--- src/rtl/noc_rsp_arb.sv ---
// Round-robin packet arbiter: grants one response source per packet and
// serializes its bytes onto the outbound NOC byte link.
module noc_rsp_arb #(
    parameter int NREQ   = 4,
    parameter int MAXLEN = 255
) (
    input  logic              clk,
    input  logic              rst,
    input  logic [NREQ-1:0]   req,
    input  logic [8*NREQ-1:0] req_data,
    input  logic [NREQ-1:0]   req_last,
    output logic [NREQ-1:0]   pop,
    output logic [NREQ-1:0]   gnt,
    output logic              noc_from_dev_ctl,
    output logic [7:0]        noc_from_dev_data,
    output logic              busy,
    output logic              err
);

    localparam int IW = (NREQ > 1) ? $clog2(NREQ) : 1;

    typedef enum logic {
        IDLE,
        XFER
    } state_t;

    state_t          state_q, state_d;
    logic [IW-1:0]   ptr_q, ptr_d;
    logic [IW-1:0]   gidx_q, gidx_d;
    logic [NREQ-1:0] gnt_q, gnt_d;
    logic [7:0]      cnt_q, cnt_d;
    logic            first_q, first_d;
    logic            ctl_q, ctl_d;
    logic [7:0]      data_q, data_d;
    logic            err_q, err_d;

    logic [IW-1:0]   win_idx;
    logic            win_vld;
    logic [IW-1:0]   g_next;
    logic            g_req;
    logic            g_last;
    logic [7:0]      g_data;

    // First requester at or after ptr, wrapping around
    always_comb begin
        win_idx = '0;
        win_vld = 1'b0;
        for (int k = 0; k < NREQ; k++) begin
            if (!win_vld && req[(int'(ptr_q) + k) % NREQ]) begin
                win_vld = 1'b1;
                win_idx = IW'((int'(ptr_q) + k) % NREQ);
            end
        end
    end

    assign g_next = (gidx_q == IW'(NREQ - 1)) ? '0 : gidx_q + IW'(1);
    assign g_req  = req[gidx_q];
    assign g_last = req_last[gidx_q];
    assign g_data = req_data[int'(gidx_q) * 8 +: 8];

    always_comb begin
        state_d = state_q;
        ptr_d   = ptr_q;
        gidx_d  = gidx_q;
        gnt_d   = gnt_q;
        cnt_d   = cnt_q;
        first_d = first_q;
        ctl_d   = ctl_q;
        data_d  = data_q;
        err_d   = err_q;
        pop     = '0;
        unique case (state_q)
            IDLE: begin
                ctl_d  = 1'b1;
                data_d = 8'h00;
                if (win_vld) begin
                    state_d        = XFER;
                    gidx_d         = win_idx;
                    gnt_d          = '0;
                    gnt_d[win_idx] = 1'b1;
                    cnt_d          = 8'd0;
                    first_d        = 1'b1;
                end
            end
            XFER: begin
                if (!g_req) begin
                    // Source vanished mid-packet: close the link out cleanly
                    ctl_d   = 1'b1;
                    data_d  = 8'h00;
                    state_d = IDLE;
                    gnt_d   = '0;
                    err_d   = 1'b1;
                    ptr_d   = g_next;
                end else begin
                    pop     = gnt_q;
                    data_d  = g_data;
                    ctl_d   = first_q;
                    first_d = 1'b0;
                    cnt_d   = cnt_q + 8'd1;
                    if (g_last || cnt_q == 8'(MAXLEN - 1)) begin
                        state_d = IDLE;
                        gnt_d   = '0;
                        ptr_d   = g_next;
                        if (!g_last) begin
                            err_d = 1'b1;
                        end
                    end
                end
            end
            default: ;
        endcase
    end

    always_ff @(posedge clk or posedge rst) begin
        if (rst) begin
            state_q <= IDLE;
            ptr_q   <= '0;
            gidx_q  <= '0;
            gnt_q   <= '0;
            cnt_q   <= 8'd0;
            first_q <= 1'b0;
            ctl_q   <= 1'b1;
            data_q  <= 8'h00;
            err_q   <= 1'b0;
        end else begin
            state_q <= state_d;
            ptr_q   <= ptr_d;
            gidx_q  <= gidx_d;
            gnt_q   <= gnt_d;
            cnt_q   <= cnt_d;
            first_q <= first_d;
            ctl_q   <= ctl_d;
            data_q  <= data_d;
            err_q   <= err_d;
        end
    end

    assign gnt               = gnt_q;
    assign noc_from_dev_ctl  = ctl_q;
    assign noc_from_dev_data = data_q;
    assign busy              = (state_q == XFER);
    assign err               = err_q;

endmodule

--- config.mk ---
export PLATFORM = ihp-sg13g2
export DESIGN_NAME = noc_rsp_arb
export DESIGN_NICKNAME = d
export VERILOG_FILES = /design/src/rtl/noc_rsp_arb.sv
export SDC_FILE = /design/constraint.sdc
export NUM_CORES = 1
export LEC_CHECK = 0
export BUFFER_PORTS_ARGS = -buffer_cell sg13g2_buf_1
export CAP_MARGIN = 20
export CORE_UTILIZATION = 40
export DETAILED_ROUTE_END_ITERATION = 16
export PLACE_DENSITY = 0.66
export RECOVER_POWER = 25
export SLEW_MARGIN = 20
export SYNTH_ARGS = -nofsm -noshare
export SYNTH_HDL_FRONTEND = slang
export SYNTH_SLANG_ARGS = --single-unit
export TNS_END_PERCENT = 5
--- constraint.sdc ---
create_clock -name clk -period 2.35 [get_ports clk]
set_input_delay 0.47 -clock clk [delete_from_list [all_inputs] [get_ports clk]]
set_output_delay 0.47 -clock clk [all_outputs]
set_load 0.01 [all_outputs]
--- ihp-sg13g2_excerpts/config.mk ---
# From ihp-sg13g2/config.mk (excerpt)
# A value set with ?= is a default, which the design's own settings replace.
export DONT_USE_CELLS += \
sg13g2_lgcp_1 \
sg13g2_sighold \
sg13g2_slgcp_1 \
sg13g2_dfrbp_2
export MIN_ROUTING_LAYER    ?= Metal2
export MAX_ROUTING_LAYER    ?= Metal5
--- ihp-sg13g2_excerpts/tech.lef ---
# From ihp-sg13g2/lef/sg13g2_tech.lef (excerpt)
LAYER Metal1
  TYPE ROUTING ;
  DIRECTION HORIZONTAL ;
  PITCH 0.42 ;
  WIDTH 0.16 ;
END Metal1
LAYER Metal2
  TYPE ROUTING ;
  DIRECTION VERTICAL ;
  PITCH 0.48 ;
  WIDTH 0.20 ;
END Metal2
LAYER Metal3
  TYPE ROUTING ;
  DIRECTION HORIZONTAL ;
  PITCH 0.42 ;
  WIDTH 0.20 ;
END Metal3
LAYER Metal4
  TYPE ROUTING ;
  DIRECTION VERTICAL ;
  PITCH 0.48 ;
  WIDTH 0.20 ;
END Metal4
LAYER Metal5
  TYPE ROUTING ;
  DIRECTION HORIZONTAL ;
  PITCH 0.42 ;
  WIDTH 0.20 ;
END Metal5
# From ihp-sg13g2/lef/sg13g2_stdcell.lef (excerpt)
SITE CoreSite
  CLASS CORE ;
  SIZE 0.48 BY 3.78 ;
END CoreSite
--- ihp-sg13g2_excerpts/setRC.tcl ---
# From ihp-sg13g2/setRC.tcl (excerpt)
# Resistance in kohm and capacitance in pF, per um of wire. Final timing uses extracted values instead.
set_layer_rc -layer Metal2 -resistance 2.53519E-03 -capacitance 1.69121E-04
set_layer_rc -layer Metal3 -resistance 1.54329E-03 -capacitance 1.82832E-04
set_layer_rc -layer Metal4 -resistance 6.31424E-04 -capacitance 1.66454E-04
set_layer_rc -layer Metal5 -resistance 6.84051E-04 -capacitance 8.57431E-05
set_wire_rc -signal -resistance 2.07259E-03 -capacitance 1.73072E-04
set_wire_rc -clock -resistance 2.48603E-03 -capacitance 1.44812E-04
--- ihp-sg13g2_excerpts/cells.lib ---
/* Parts of the Liberty data used for synthesis and timing (excerpt, values as in the source).
   Cells: for some kinds of gate, the type with the most instances after synthesis of the first run.
   It also covers part of the worst setup path after synthesis of the first run. Delay tables are
   given for some arcs of that path. Everything else is left out. */
/* ihp-sg13g2/lib/sg13g2_stdcell_typ_1p20V_25C.lib */
library (sg13g2_stdcell_typ_1p20V_25C) {
  delay_model : table_lookup;
  capacitive_load_unit (1,pf);
  leakage_power_unit : "1pW";
  time_unit : "1ns";
  voltage_unit : "1V";
  input_threshold_pct_fall : 50;
  input_threshold_pct_rise : 50;
  nom_temperature : 25;
  nom_voltage : 1.2;
  output_threshold_pct_fall : 50;
  output_threshold_pct_rise : 50;
  slew_lower_threshold_pct_fall : 20;
  slew_lower_threshold_pct_rise : 20;
  slew_upper_threshold_pct_fall : 80;
  slew_upper_threshold_pct_rise : 80;
  operating_conditions (sg13g2_stdcell_typ_1p20V_25C) {
    process : 1;
    temperature : 25;
    voltage : 1.2;
  }
  lu_table_template (TIMING_DELAY_7x7ds1) {
    variable_1 : input_net_transition;
    variable_2 : total_output_net_capacitance;
  }
  cell (sg13g2_and2_1) {
    area : 9.072;
    cell_leakage_power : 137.61;
    pin (X) {
      direction : "output";
      function : "(A*B)";
      timing () {
        related_pin : "B";
        timing_sense : positive_unate;
        timing_type : combinational;
        cell_rise (TIMING_DELAY_7x7ds1) {
          index_1 ("0.0186, 0.0966, 0.174, 0.3294, 0.6408, 1.263, 2.5074");
          index_2 ("0.001, 0.0234, 0.039, 0.0648, 0.108, 0.18, 0.3");
          values ( \
            "0.0708644, 0.139707, 0.183297, 0.254913, 0.374553, 0.573992, 0.906072", \
            "0.101782, 0.171414, 0.21506, 0.286705, 0.406499, 0.60576, 0.938076", \
            "0.12286, 0.19369, 0.237393, 0.309169, 0.428788, 0.628273, 0.960245", \
            "0.153264, 0.226618, 0.270243, 0.341977, 0.461873, 0.661303, 0.993491", \
            "0.194895, 0.275986, 0.319144, 0.390797, 0.510158, 0.709518, 1.04161", \
            "0.249501, 0.343695, 0.388548, 0.460117, 0.57928, 0.778562, 1.11102", \
            "0.321032, 0.436225, 0.485923, 0.559083, 0.679413, 0.879465, 1.2122" \
          );
        }
      }
    }
    pin (A) {
      direction : "input";
      capacitance : 0.00254256;
    }
    pin (B) {
      direction : "input";
      capacitance : 0.00253612;
    }
  }
  cell (sg13g2_dfrbpq_1) {
    area : 48.9888;
    cell_leakage_power : 510.516;
    pin (Q) {
      direction : "output";
      function : "IQ";
    }
    pin (CLK) {
      direction : "input";
      capacitance : 0.00276968;
    }
    pin (D) {
      direction : "input";
      capacitance : 0.00141962;
    }
    pin (RESET_B) {
      direction : "input";
      capacitance : 0.00508666;
    }
    ff (IQ,IQN) {
      clear : "RESET_B'";
      clocked_on : "CLK";
      next_state : "D";
    }
  }
  cell (sg13g2_inv_1) {
    area : 5.4432;
    cell_leakage_power : 63.0032;
    pin (Y) {
      direction : "output";
      function : "!(A)";
    }
    pin (A) {
      direction : "input";
      capacitance : 0.00286745;
    }
  }
  cell (sg13g2_or2_1) {
    area : 9.072;
    pin (X) {
      direction : "output";
      function : "(A+B)";
      timing () {
        related_pin : "B";
        timing_sense : positive_unate;
        timing_type : combinational;
        cell_rise (TIMING_DELAY_7x7ds1) {
          index_1 ("0.0186, 0.0966, 0.174, 0.3294, 0.6408, 1.263, 2.5074");
          index_2 ("0.001, 0.0234, 0.039, 0.0648, 0.108, 0.18, 0.3");
          values ( \
            "0.0521907, 0.117816, 0.161141, 0.232647, 0.352077, 0.551049, 0.882594", \
            "0.0863646, 0.152687, 0.196159, 0.267878, 0.387377, 0.586647, 0.917926", \
            "0.107793, 0.174958, 0.218268, 0.289655, 0.40913, 0.608383, 0.940146", \
            "0.137422, 0.208057, 0.251153, 0.322367, 0.44155, 0.640166, 0.97187", \
            "0.17784, 0.256269, 0.299015, 0.369789, 0.488455, 0.687615, 1.01918", \
            "0.228646, 0.320902, 0.363674, 0.434384, 0.553135, 0.751489, 1.08225", \
            "0.29044, 0.405485, 0.452266, 0.524548, 0.644337, 0.84397, 1.17449" \
          );
        }
      }
    }
    pin (A) {
      direction : "input";
      capacitance : 0.00246875;
    }
    pin (B) {
      direction : "input";
      capacitance : 0.00229712;
    }
  }
}
* Word level (Yosys, flattened, before mapping)
Index checks and enable logic that the tools add are counted.
** Storage, ports and cells
- Output and inout port bits :: 19
- Register bits after elaboration :: 28
- Word-level logic and storage cells :: 100
- Bits of input ports :: 42
** Operators by class
- Shifts and indexed selects :: 1
- Mux-type cells :: 51
- Add/subtract/negate cells :: 5
- Reduce and logical (&&, ||, !) cells :: 16
- Equal/unequal tests :: 7
- $lt $le $gt $ge :: 7
- Bitwise operators :: 4
** Operators with widths (number)
- one-hot mux 8 bit (2 select lines) :: 2
- indexed part select 32 x 6 -> 8 bit :: 1
- two-way mux 8 bit :: 3
- two-way mux 1 bit :: 23
- two-way mux 4 bit :: 5
- two-way mux 2 bit :: 7
- binary-select mux 1 bit (select 2 bit) :: 6
- < comparator 3 x 4 -> 1 bit, second input constant :: 3
- < comparator 2 x 3 -> 1 bit, second input constant :: 3
- adder 8 x 1 -> 8 bit, second input constant :: 1
- == test 8 bit, second input constant :: 1
- one-hot mux 4 bit (2 select lines) :: 1
- AND reduction 2 bit :: 4
- one-hot mux 1 bit (2 select lines) :: 3
- OR reduction 2 bit :: 3
- adder 2 x 1 -> 2 bit, second input constant :: 2
- adder 2 bit, second input constant :: 2
- logical AND 1 bit :: 4
- inequality test 2 x 1 -> 1 bit, second input constant :: 2
- inequality test 2 bit, second input constant :: 2
- bitwise AND 1 bit, first input constant :: 3
- logical NOT 1 bit :: 3
- inequality test 3 x 2 -> 1 bit, second input constant :: 1
- AND reduction 3 bit :: 1
- other kinds (5) :: 5

* Longest topological paths before layout
Gate-level depths: netlist of the first run.
- Word-level depth :: 20
- Depth in mapped cells :: 7
- Gate-level depth less buffers :: 5

* Least setup slack after synthesis of the first run
No wires, ideal clock.
- Path kind :: in2out
- From :: input req[3]
- To :: output pop[1]
- Path slack :: 781 ps
- Data required time :: 1880 ps
- Buffers on the path :: 1
- Data arrival time :: 1099 ps
- Stages :: 5
- Path through :: nor4_2 or2_1 and2_2 buf_4 and2_1
** On the way
- Cells in the longest elaborated chain, start to end :: 4
** RTL lines
- start: declaration :: line 9 : input logic [NREQ-1:0] req,
- binary-select mux 1 bit (select 2 bit) :: line 57 : assign g_req = req[gidx_q];
- two-way mux 1 bit (not written as such) :: line 57
- two-way mux 4 bit :: line 86 : if (!g_req) begin
- two-way mux 4 bit :: line 72 : unique case (state_q)
- end: declaration :: line 12 : output logic [NREQ-1:0] pop,
No other way between the ends. The select of a mux whose other input is x is not followed.

* Worst setup path after layout of the first run
- From :: input req[2]
- To :: output pop[0]
The elaborated chain is that of the path after synthesis.

* Use of the excerpt's cells after synthesis of the first run
** Cells by type
- dfrbpq_1 :: number 28, area 1371.7 µm²
- and2_1 :: number 14, area 127.0 µm²
- inv_1 :: number 11, area 59.9 µm²
- or2_1 :: number 1, area 9.1 µm²
- types not in the excerpt (25) :: number 85, area 1219.2 µm²
- all cells :: number 139, area 2786.9 µm²

* Cell delays on the worst setup path before layout of the first run
No wires, ideal clock.
** Start of the path
- Path kind :: in2out
- Arrival at the input port :: 0.4700 ns
** Arcs
- nor4_2 :: pins A -> Y, transitions fall -> rise, slew at the input 0.0000 ns, fanout 3, load 0.0084 pF, arc delay 0.1498 ns
- or2_1 :: pins B -> X, transitions rise -> rise, slew at the input 0.1318 ns, fanout 5, load 0.0152 pF, arc delay 0.1384 ns
- and2_2 :: pins B -> X, transitions rise -> rise, slew at the input 0.0729 ns, fanout 4, load 0.0116 pF, arc delay 0.1280 ns
- buf_4 :: pins A -> X, transitions rise -> rise, slew at the input 0.0431 ns, fanout 10, load 0.0255 pF, arc delay 0.1041 ns
- and2_1 :: pins B -> X, transitions rise -> rise, slew at the input 0.0433 ns, fanout 1, load 0.0100 pF, arc delay 0.1084 ns
** End of the path
- Data arrival time :: 1.0986 ns
- Data required time :: 1.8800 ns
- Path slack :: 0.7814 ns

==> metrics, run 1 <==
RSZ-0062 raised after global routing=no; Synth Net Count=181; Well Taps=0; Filler cells=389; P_sw=0.460 mW; fraction of power spent switching nets=26.4%; total vias in the final route=1189; TritonCTS clock tree=done; sequential fraction of the synthesis area=49.2%; fin crit share=76.3%; final hold viol count=0; pre-CTS setup slack=0.536 ns; count of pins over their slew limit=0; CP startpoint kind=primary input; clock latency on the worst-skew pair=0.19 ns; Worst path most repeated cell=buf_1; Metal4 wire length=81 um; Worst setup EP type=output pin; final hold slack=0.283 ns; Yosys top cell area share=49.2%; Util after Layout=49.7%; r2r startpoint=gidx_q[0]; first-pass GRT wire length=8610 um; Routed Wire Length=5640 um; PostCTS Resize Cnt=0; power density cells=533 nW/um2; Clk pwr share=9.7%; Rel. slew slack=84.8%; crit path from=req[2]; FMAX=558 MHz; Post-Synthesis Cells=139; post-CTS setup buffer count=0; initial DRC count=69; First-pass DRT Iterations=4; TritonCTS Sinks=28; maximum VDD drop=2.99 mV; Chip Height=118 um; placed insts=202; synth-to-layout area growth=17.4%; nets@finish=251; Comb pwr share=35.7%; pins over their fanout limit=0; ordered list of cells on the worst path=buf_1, nor4_2, or2_1, and2_2, and2_1, buf_1; wire per inst=27.3 um; Cell Count, Final, Fillers Out=207; cts hold-fix bufs=0; Clock Skews=0.00381 ns; vias per inst=5.74; Total Power=1.74 mW; row count=21; most common cell in the synthesized netlist=dfrbpq_1; PortBufs=60; DRC=0; CP required=1.88 ns; largest net degree at the start of global routing=9; largest buffer count on any clock path=2; CTS Buf Count=5; DR WL Metal3=2030 um; leakage=221 nW; Tightest Pin Transition=0.380 ns; HP Class=flop to flop; Die X=118 um; initial core utilization=42.3%; vias in the first global route=1230; final setup fails=0; Area contributors post-synth=dfrbpq_1, mux4_1, and2_1, mux2_1, nand3_1; HPWL Detailed=4780 um; antenna violations before repair=0; Critical Path Max Stage Delay=0.23 ns; ant diodes=0; IO Count=61; main flop type after synthesis=dfrbpq_1; status=completed; DRT Metal2 WL=3530 um; #FFs+latches synth=28; Synth Cell Area=2790 um2; r2r endpoint=cnt_q[6]; Tot GR Track Use=5.67%; CP Max Fanout=6; synth warn=1; Tmin final=1.79 ns; FF-to-FF setup slack=1.04 ns; Setup CP Type=primary input to output pin; CTS HTree Levels=2; largest area contributor in the netlist=dfrbpq_1; sequential power share=54.7%; Routed Antenna Nets=0; Die ar.=14000 um2; Fin Setup TNS=0 ns; Placer Congestion=0.486; Final Worst Setup Slack=0.557 ns; Yosys cell types=29; post-place instance area=3200 um2; Max Cap Viol=0; grt total ovfl=0; worst setup path end=pop[0]; worst reg-to-reg path cell count=6; Placeable Area=6590 um2; Synth Area per Inst=20.0 um2; Root Driver=buf_4; Worst EP arrival=1.32 ns; Clk pin slew, worst setup/hold paths=0.04 ns; P_int=1.28 mW; Slowest-stage cell, CP=nor4_2; share of cells above drive strength 1=5.31%; final instance area=3270 um2; leading cell types by count after synthesis=dfrbpq_1, and2_1, inv_1
## flip-flops by register name, summed over array words and instances, names as in the netlist
register / flops
err: 1
cnt_q: 8
noc_from_dev_data: 8
gnt: 4
noc_from_dev_ctl: 1
gidx_q: 2
busy: 1
ptr_q: 2
first_q: 1
## per-layer routing
metal / up-vias / track usage, % / part of all wire [%]
Metal2: 520 / 16.6 / 63
Metal5: - / 0 / 0
Metal4: 0 / 0 / 1.4
Metal1: 652 / - / -
Metal3: 17 / 7.27 / 36
## worst min path at each step
stage,slack [ns],startpoint,to,cells after the start
after global routing,0.30,err,err,1
after floorplan,0.28,first_q,first_q,2
after CTS,0.29,err,err,1
final,0.28,err,err,1
after global placement,0.27,err,err,1
after detailed placement,0.27,err,err,1
## power groups by stage
stage	registers [mW]	clock network, mW	logic (mW)
after floorplan	0.950	0	0.502
after global placement	0.960	0	0.610
after detailed placement	0.963	0	0.633
after CTS	0.955	0.175	0.631
after global routing	0.969	0.194	0.685
final	0.954	0.168	0.622
## cells in the final DEF (no fill, tap or decap), types with 5 or more instances in the layout
master	n
nor2_1	8
nand2_1	8
nand3_1	8
dfrbpq_1	28
mux4_1	10
o21ai_1	6
inv_1	11
a21oi_1	5
buf_1	69
xor2_1	5
and2_1	14
buf_4	5
## cell families after synthesis
logic type	Yosys count	share of synthesized area, %
and+or+nand+nor	53	17.7
AOI/OAI and AO/OA	20	7.88
DFF	28	49.2
muxes	14	16.3
xor gates and xnor gates	7	3.65
buffers and inverters	17	5.27
## critical path: cells and delay by family
family / cells / cell delay (ns)
AND/OR/NAND/NOR: 4 / 0.66
buffers and inverters: 2 / 0.20
## area by class of cell
type,instances,area [um2],share of cell area [%]
clock buffer,5,72.6,2.22
inverter,11,59.9,1.83
multi-input combinational,94,1270,38.7
sequential,28,1370,41.9
timing repair buffer,69,501,15.3
(Power assumes the default switching activity.)
==> inputs of run 2 (changes only) <==
--- a/config.mk
+++ b/config.mk
@@ -5,11 +5,12 @@
 export SDC_FILE = /design/constraint.sdc
 export NUM_CORES = 1
 export LEC_CHECK = 0
+export ABC_AREA = 1
 export BUFFER_PORTS_ARGS = -buffer_cell sg13g2_buf_1
 export CAP_MARGIN = 20
 export CORE_UTILIZATION = 40
 export DETAILED_ROUTE_END_ITERATION = 16
-export PLACE_DENSITY = 0.66
+export PLACE_DENSITY = 0.64
 export RECOVER_POWER = 25
 export SLEW_MARGIN = 20
 export SYNTH_ARGS = -nofsm -noshare
==> constraint.sdc (replaced) <==
create_clock -name clk -period 1.69 [get_ports clk]
set_input_delay 0.338 -clock clk [delete_from_list [all_inputs] [get_ports clk]]
set_output_delay 0.338 -clock clk [all_outputs]
set_load 0.01 [all_outputs]
==> run 2 against run 1 <==
First-iteration DRC count decreased by 28%. Die area increased by 11%. Count of clock-buffer cells in the layout unchanged. Synthesized area increased by 16%. Sequential power increased by 38%. Design area increased by 15%. Sequential share of layout area decreased by 5.4 points. Critical endpoint is now pop[1]. Highest routed layer unchanged.
==> metrics, run 2 <==
ant diodes=0; Routed Wire Length=6520 um; maximum VDD drop=8.06 mV; pins over their fanout limit=0; Placeable Area=7760 um2; Chip Height=125 um; Max Cap Viol=0; Root Driver=buf_4; share of cells above drive strength 1=6.88%; commonest non-fill, non-tap cell in the layout=buf_1; wire per inst=20.4 um; Critical Path Max Stage Delay=0.30 ns; DRC=0; post-CTS setup buffer count=0; Yosys top cell area share=42.4%; first-pass GRT wire length=10100 um; antenna violations before repair=0; #FFs+latches synth=28; Tmin final=1.37 ns; Well Taps=0; final setup fails=0; fin crit share=81.3%; CP Max Fanout=7; Slowest-stage cell, CP=dfrbpq_1; RSZ-0062 raised after global routing=no; Worst EP arrival=1.04 ns; largest area contributor in the netlist=dfrbpq_1; clock latency on the worst-skew pair=0.20 ns; synth-to-layout area growth=16.3%; CTS Buf Count=5; IO Count=61; initial DRC count=50; most frequent cells in the layout=buf_1, nand2_1, dfrbpq_1; HP Class=flop to flop; largest buffer count on any clock path=2; Critical Path Stages=7; total vias in the final route=1663; Tightest Pin Transition=0.235 ns; Synth Net Count=290; most common cell in the synthesized netlist=nand2_1; Routed Antenna Nets=0; PostCTS Resize Cnt=0; Synth Area per Inst=13.0 um2; Top delay family on crit path=simple AND/OR/NAND/NOR gates; FMAX=728 MHz; Clk pin slew, worst setup/hold paths=0.05 ns; leading cell types by count after synthesis=nand2_1, dfrbpq_1, inv_1; leakage=262 nW; Rel. slew slack=90.6%; vias per inst=5.20; worst reg-to-reg path cell count=10; CP startpoint kind=flop; Clock Skews=0.00240 ns; synth warn=1; Setup CP Type=flop to output pin; row count=23; grt total ovfl=0; power density cells=733 nW/um2; final hold slack=0.264 ns; sequential fraction of the synthesis area=42.4%; final hold viol count=0; Fin Setup TNS=0 ns; nets@finish=364; Die X=125 um; CP required=1.35 ns; Worst setup EP type=output pin; Post-Synthesis Cells=248; largest net degree at the start of global routing=9; Area contributors post-synth=dfrbpq_1, nand2_1, o21ai_1, a21oi_1, nand2b_1; PortBufs=60; Hold Crit Depth=1; status=completed; Synth Cell Area=3230 um2; First-pass DRT Iterations=4; ordered list of cells on the worst path=nand2_1, nand2_1, nor2b_1, nor2_2, nand2_2, nor2b_1, buf_1; Yosys cell types=23; Die ar.=15600 um2; vias in the first global route=1680; TritonCTS clock tree=done; Tot GR Track Use=5.80%; CTS HTree Levels=2; initial core utilization=41.7%; main flop type after synthesis=dfrbpq_1; cts hold-fix bufs=0; count of pins over their slew limit=0; TritonCTS Sinks=28; HPWL Detailed=5430 um; CP bufs+invs=1; Placer Congestion=0.501
==> run 2: changes by cell type in the layout (fill, tap and decap cells not counted), sizes merged, moves of 12 or more <==
| cell | delta |
|---|---|
| nor2 | +12 |
| o21ai | +18 |
| a21oi | +16 |
| and2 | -15 |
| inv | +20 |
| nand2 | +52 |
| nand2b | +14 |
==> run 2: cell type report <==
class	instances	area, um2
clock buffer	5	72.6
fill	482	4000
inverter	31	196
multi-input combinational	181	1570
sequential	28	1370
timing repair buffer	75	544
==> run 2: path summary, 6_finish.rpt <==
path | slack (ns) | to | start
worst max register to register | 0.35 | gnt[0] | gidx_q[0]
worst min register to register | 0.26 | noc_from_dev_ctl | first_q
max in group asynchronous | 0.93 | noc_from_dev_data[4] | rst
min in group asynchronous | 0.46 | cnt_q[2] | rst
worst max-delay path | 0.32 | pop[1] | gidx_q[0]
worst min-delay path | 0.26 | noc_from_dev_ctl | first_q
==> run 2: stage by stage <==
| step | cell area [um2] | setup WS, ns | utilization [%] | total power, mW | std cells |
|---|---|---|---|---|---|
| final | 3760 | 0.316 | 48.4 | 2.76 | 320 |
| after global routing | 3760 | 0.155 | 48.4 | 2.98 | 320 |
| after CTS | 3760 | 0.275 | 48.4 | 2.79 | 320 |
| after detailed placement | 3690 | 0.307 | 47.5 | 2.53 | 315 |
| after global placement | 3690 | 0.335 | 47.5 | 2.52 | 315 |
| after floorplan | 3230 | 0.433 | - | 2.23 | 248 |
==> run 2: per-layer routing <==
layer	part of all wire, %	vias to the layer above	track usage (%)	routed length (um)
Metal1	-	956	-	-
Metal2	48	699	13.1	3130
Metal3	51	8	10.4	3330
Metal4	0.78	0	0	51
Metal5	0	-	0	0
==> run 2: power by group <==
part | switching [mW] | internal [mW]
combinational | 0.762 | 0.431
clock | 0.137 | 0.110
sequential | 0.105 | 1.21
total | 1.00 | 1.75
==> run 2: logic make-up after synthesis <==
logic type | synth area share [%]
and+or+nand+nor | 33.1
AOI/OAI and AO/OA | 14.3
buffers and inverters | 8.87
DFF | 42.4
xor gates and xnor gates | 1.35
==> inputs of run 3 (changes only) <==
==> constraint.sdc (replaced) <==
create_clock -name clk -period 1.4 [get_ports clk]
set_input_delay 0.28 -clock clk [delete_from_list [all_inputs] [get_ports clk]]
set_output_delay 0.28 -clock clk [all_outputs]
set_load 0.01 [all_outputs]
==> run 3 against run 2 <==
Total power rose by 22%. Sequential share of layout area fell by 0.11 points. Hold slack got worse by 0.0068 ns. Global-route usage grew 0.25 points. Utilization increased by 0.21 points. Critical endpoint is now pop[2]. Largest cell class unchanged.
==> metrics, run 3 (same netlist as run 2, synthesis figures left out) <==
status=completed; synth-to-layout area growth=16.8%; Root Driver=buf_4; TritonCTS clock tree=done; commonest non-fill, non-tap cell in the layout=buf_1; PortBufs=60; ant diodes=0; final setup fails=0; ordered list of cells on the worst path=inv_2, nand2_1, nor2b_1, nor2_2, nand2_2, nor2b_1, buf_1; placed insts=315; initial DRC count=65; r2r endpoint=gnt[1]; Tot GR Track Use=6.04%; Die ar.=15600 um2; Routed Antenna Nets=0; Die X=125 um; share of cells above drive strength 1=7.14%; row count=23; Critical Path Stages=7; Placer Congestion=0.503; CTS Buf Count=5; crit path from=gidx_q[1]; Well Taps=0; CP startpoint kind=flop; most frequent cells in the layout=buf_1, nand2_1, dfrbpq_1; HP Class=flop to flop; nets@finish=366; Worst path most repeated cell=nor2b_1; IO Count=61; Placeable Area=7760 um2; Worst EP arrival=1.00 ns; vias in the first global route=1824; Tmin final=1.28 ns; count of pins over their slew limit=0; Setup CP Type=flop to output pin; initial core utilization=41.7%; Clk pin slew, worst setup/hold paths=0.05 ns; largest net degree at the start of global routing=9; FMAX=780 MHz; Top delay family on crit path=simple AND/OR/NAND/NOR gates; antenna violations before repair=0; Worst setup EP type=output pin; First-pass DRT Iterations=4; final hold viol count=0; Final Worst Setup Slack=0.119 ns; Rel. slew slack=91.0%; Routed Wire Length=6690 um; leakage=256 nW; final hold slack=0.257 ns; worst reg-to-reg path cell count=10; vias per inst=5.34; pins over their fanout limit=0; maximum VDD drop=8.92 mV; CP required=1.12 ns; clock latency on the worst-skew pair=0.20 ns; r2r startpoint=ptr_q[0]; pre-CTS setup slack=0.0962 ns; FF-to-FF setup slack=0.17 ns; Critical Path Max Stage Delay=0.24 ns; grt total ovfl=0; CP Max Fanout=8; worst setup path end=pop[2]; Chip Height=125 um; Clock Skews=0.00489 ns; total vias in the final route=1721; CP bufs+invs=2; largest buffer count on any clock path=2; TritonCTS Sinks=28; power density cells=890 nW/um2; first-pass GRT wire length=10800 um; CTS HTree Levels=2; Cell Count, Final, Fillers Out=322; Fin Setup TNS=0 ns; Max Cap Viol=0; wire per inst=20.8 um; Tightest Pin Transition=0.226 ns; fin crit share=91.5%; DRC=0; Slowest-stage cell, CP=dfrbpq_1; HPWL Detailed=5490 um
run 3: cell count changes in the layout (fill, tap and decap cells not counted):
cell | before | now
buf_1 | 75 | 77
dfrbpq_1 | 28 | 27
dfrbpq_2 | 0 | 1
run 3: worst min path at each step:
stage                  from  slack, ns  cells after the start               end
finish              first_q       0.26                      1  noc_from_dev_ctl
global route        first_q       0.28                      1  noc_from_dev_ctl
CTS                 first_q       0.26                      1  noc_from_dev_ctl
detailed placement  first_q       0.25                      1  noc_from_dev_ctl
global placement    first_q       0.25                      1  noc_from_dev_ctl
floorplan           first_q       0.23                      1  noc_from_dev_ctl
run 3: layout make-up:
class | count | area [um2]
multi-input cells | 181 | 1570
repair buffers | 77 | 559
clock buffers | 5 | 72.6
fillers | 515 | 3990
flip-flops and latches | 28 | 1370
inverters | 31 | 196
run 3: stage by stage:
| stage | utilization, % | cell area (um2) | power [mW] |
|---|---|---|---|
| after global routing | 48.6 | 3780 | 3.63 |
| after global placement | 47.5 | 3690 | 3.07 |
| after detailed placement | 47.5 | 3690 | 3.09 |
| after floorplan | - | 3230 | 2.70 |
| final | 48.6 | 3780 | 3.36 |
| after CTS | 48.4 | 3760 | 3.38 |
run 3: worst register-to-register path, stage delays in order (launching register included):
cell and delay (ns):
dfrbpq_1 0.26, buf_1 0.14, xnor2_1 0.15, nand2_2 0.08, inv_1 0.04, nor2_1 0.04, nand3_1 0.04, nand3_1 0.17
nor2_2 0.09, nand2_1 0.07, nand2_1 0.04
run 3: report_power, final:
part | switching, mW | internal, mW | total, mW
Sequential | 0.138 | 1.47 | 1.61
Clock | 0.158 | 0.132 | 0.290
Combinational | 0.935 | 0.529 | 1.46
Total | 1.23 | 2.13 | 3.36
run 3: metal layers:
metal	wire (um)	GRT usage, %	vias to the layer above
Metal1	-	-	961
Metal2	3230	13.4	752
Metal3	3430	11.0	8
Metal4	28	0	0
Metal5	0	0	-
run 3: timing repair:
item | 4_1_cts | 5_1_grt
setup buffers | 0 | 2
resized for setup | 0 | 1
setup endpoints to repair | 0 | 4
hold buffers | 0 | 0
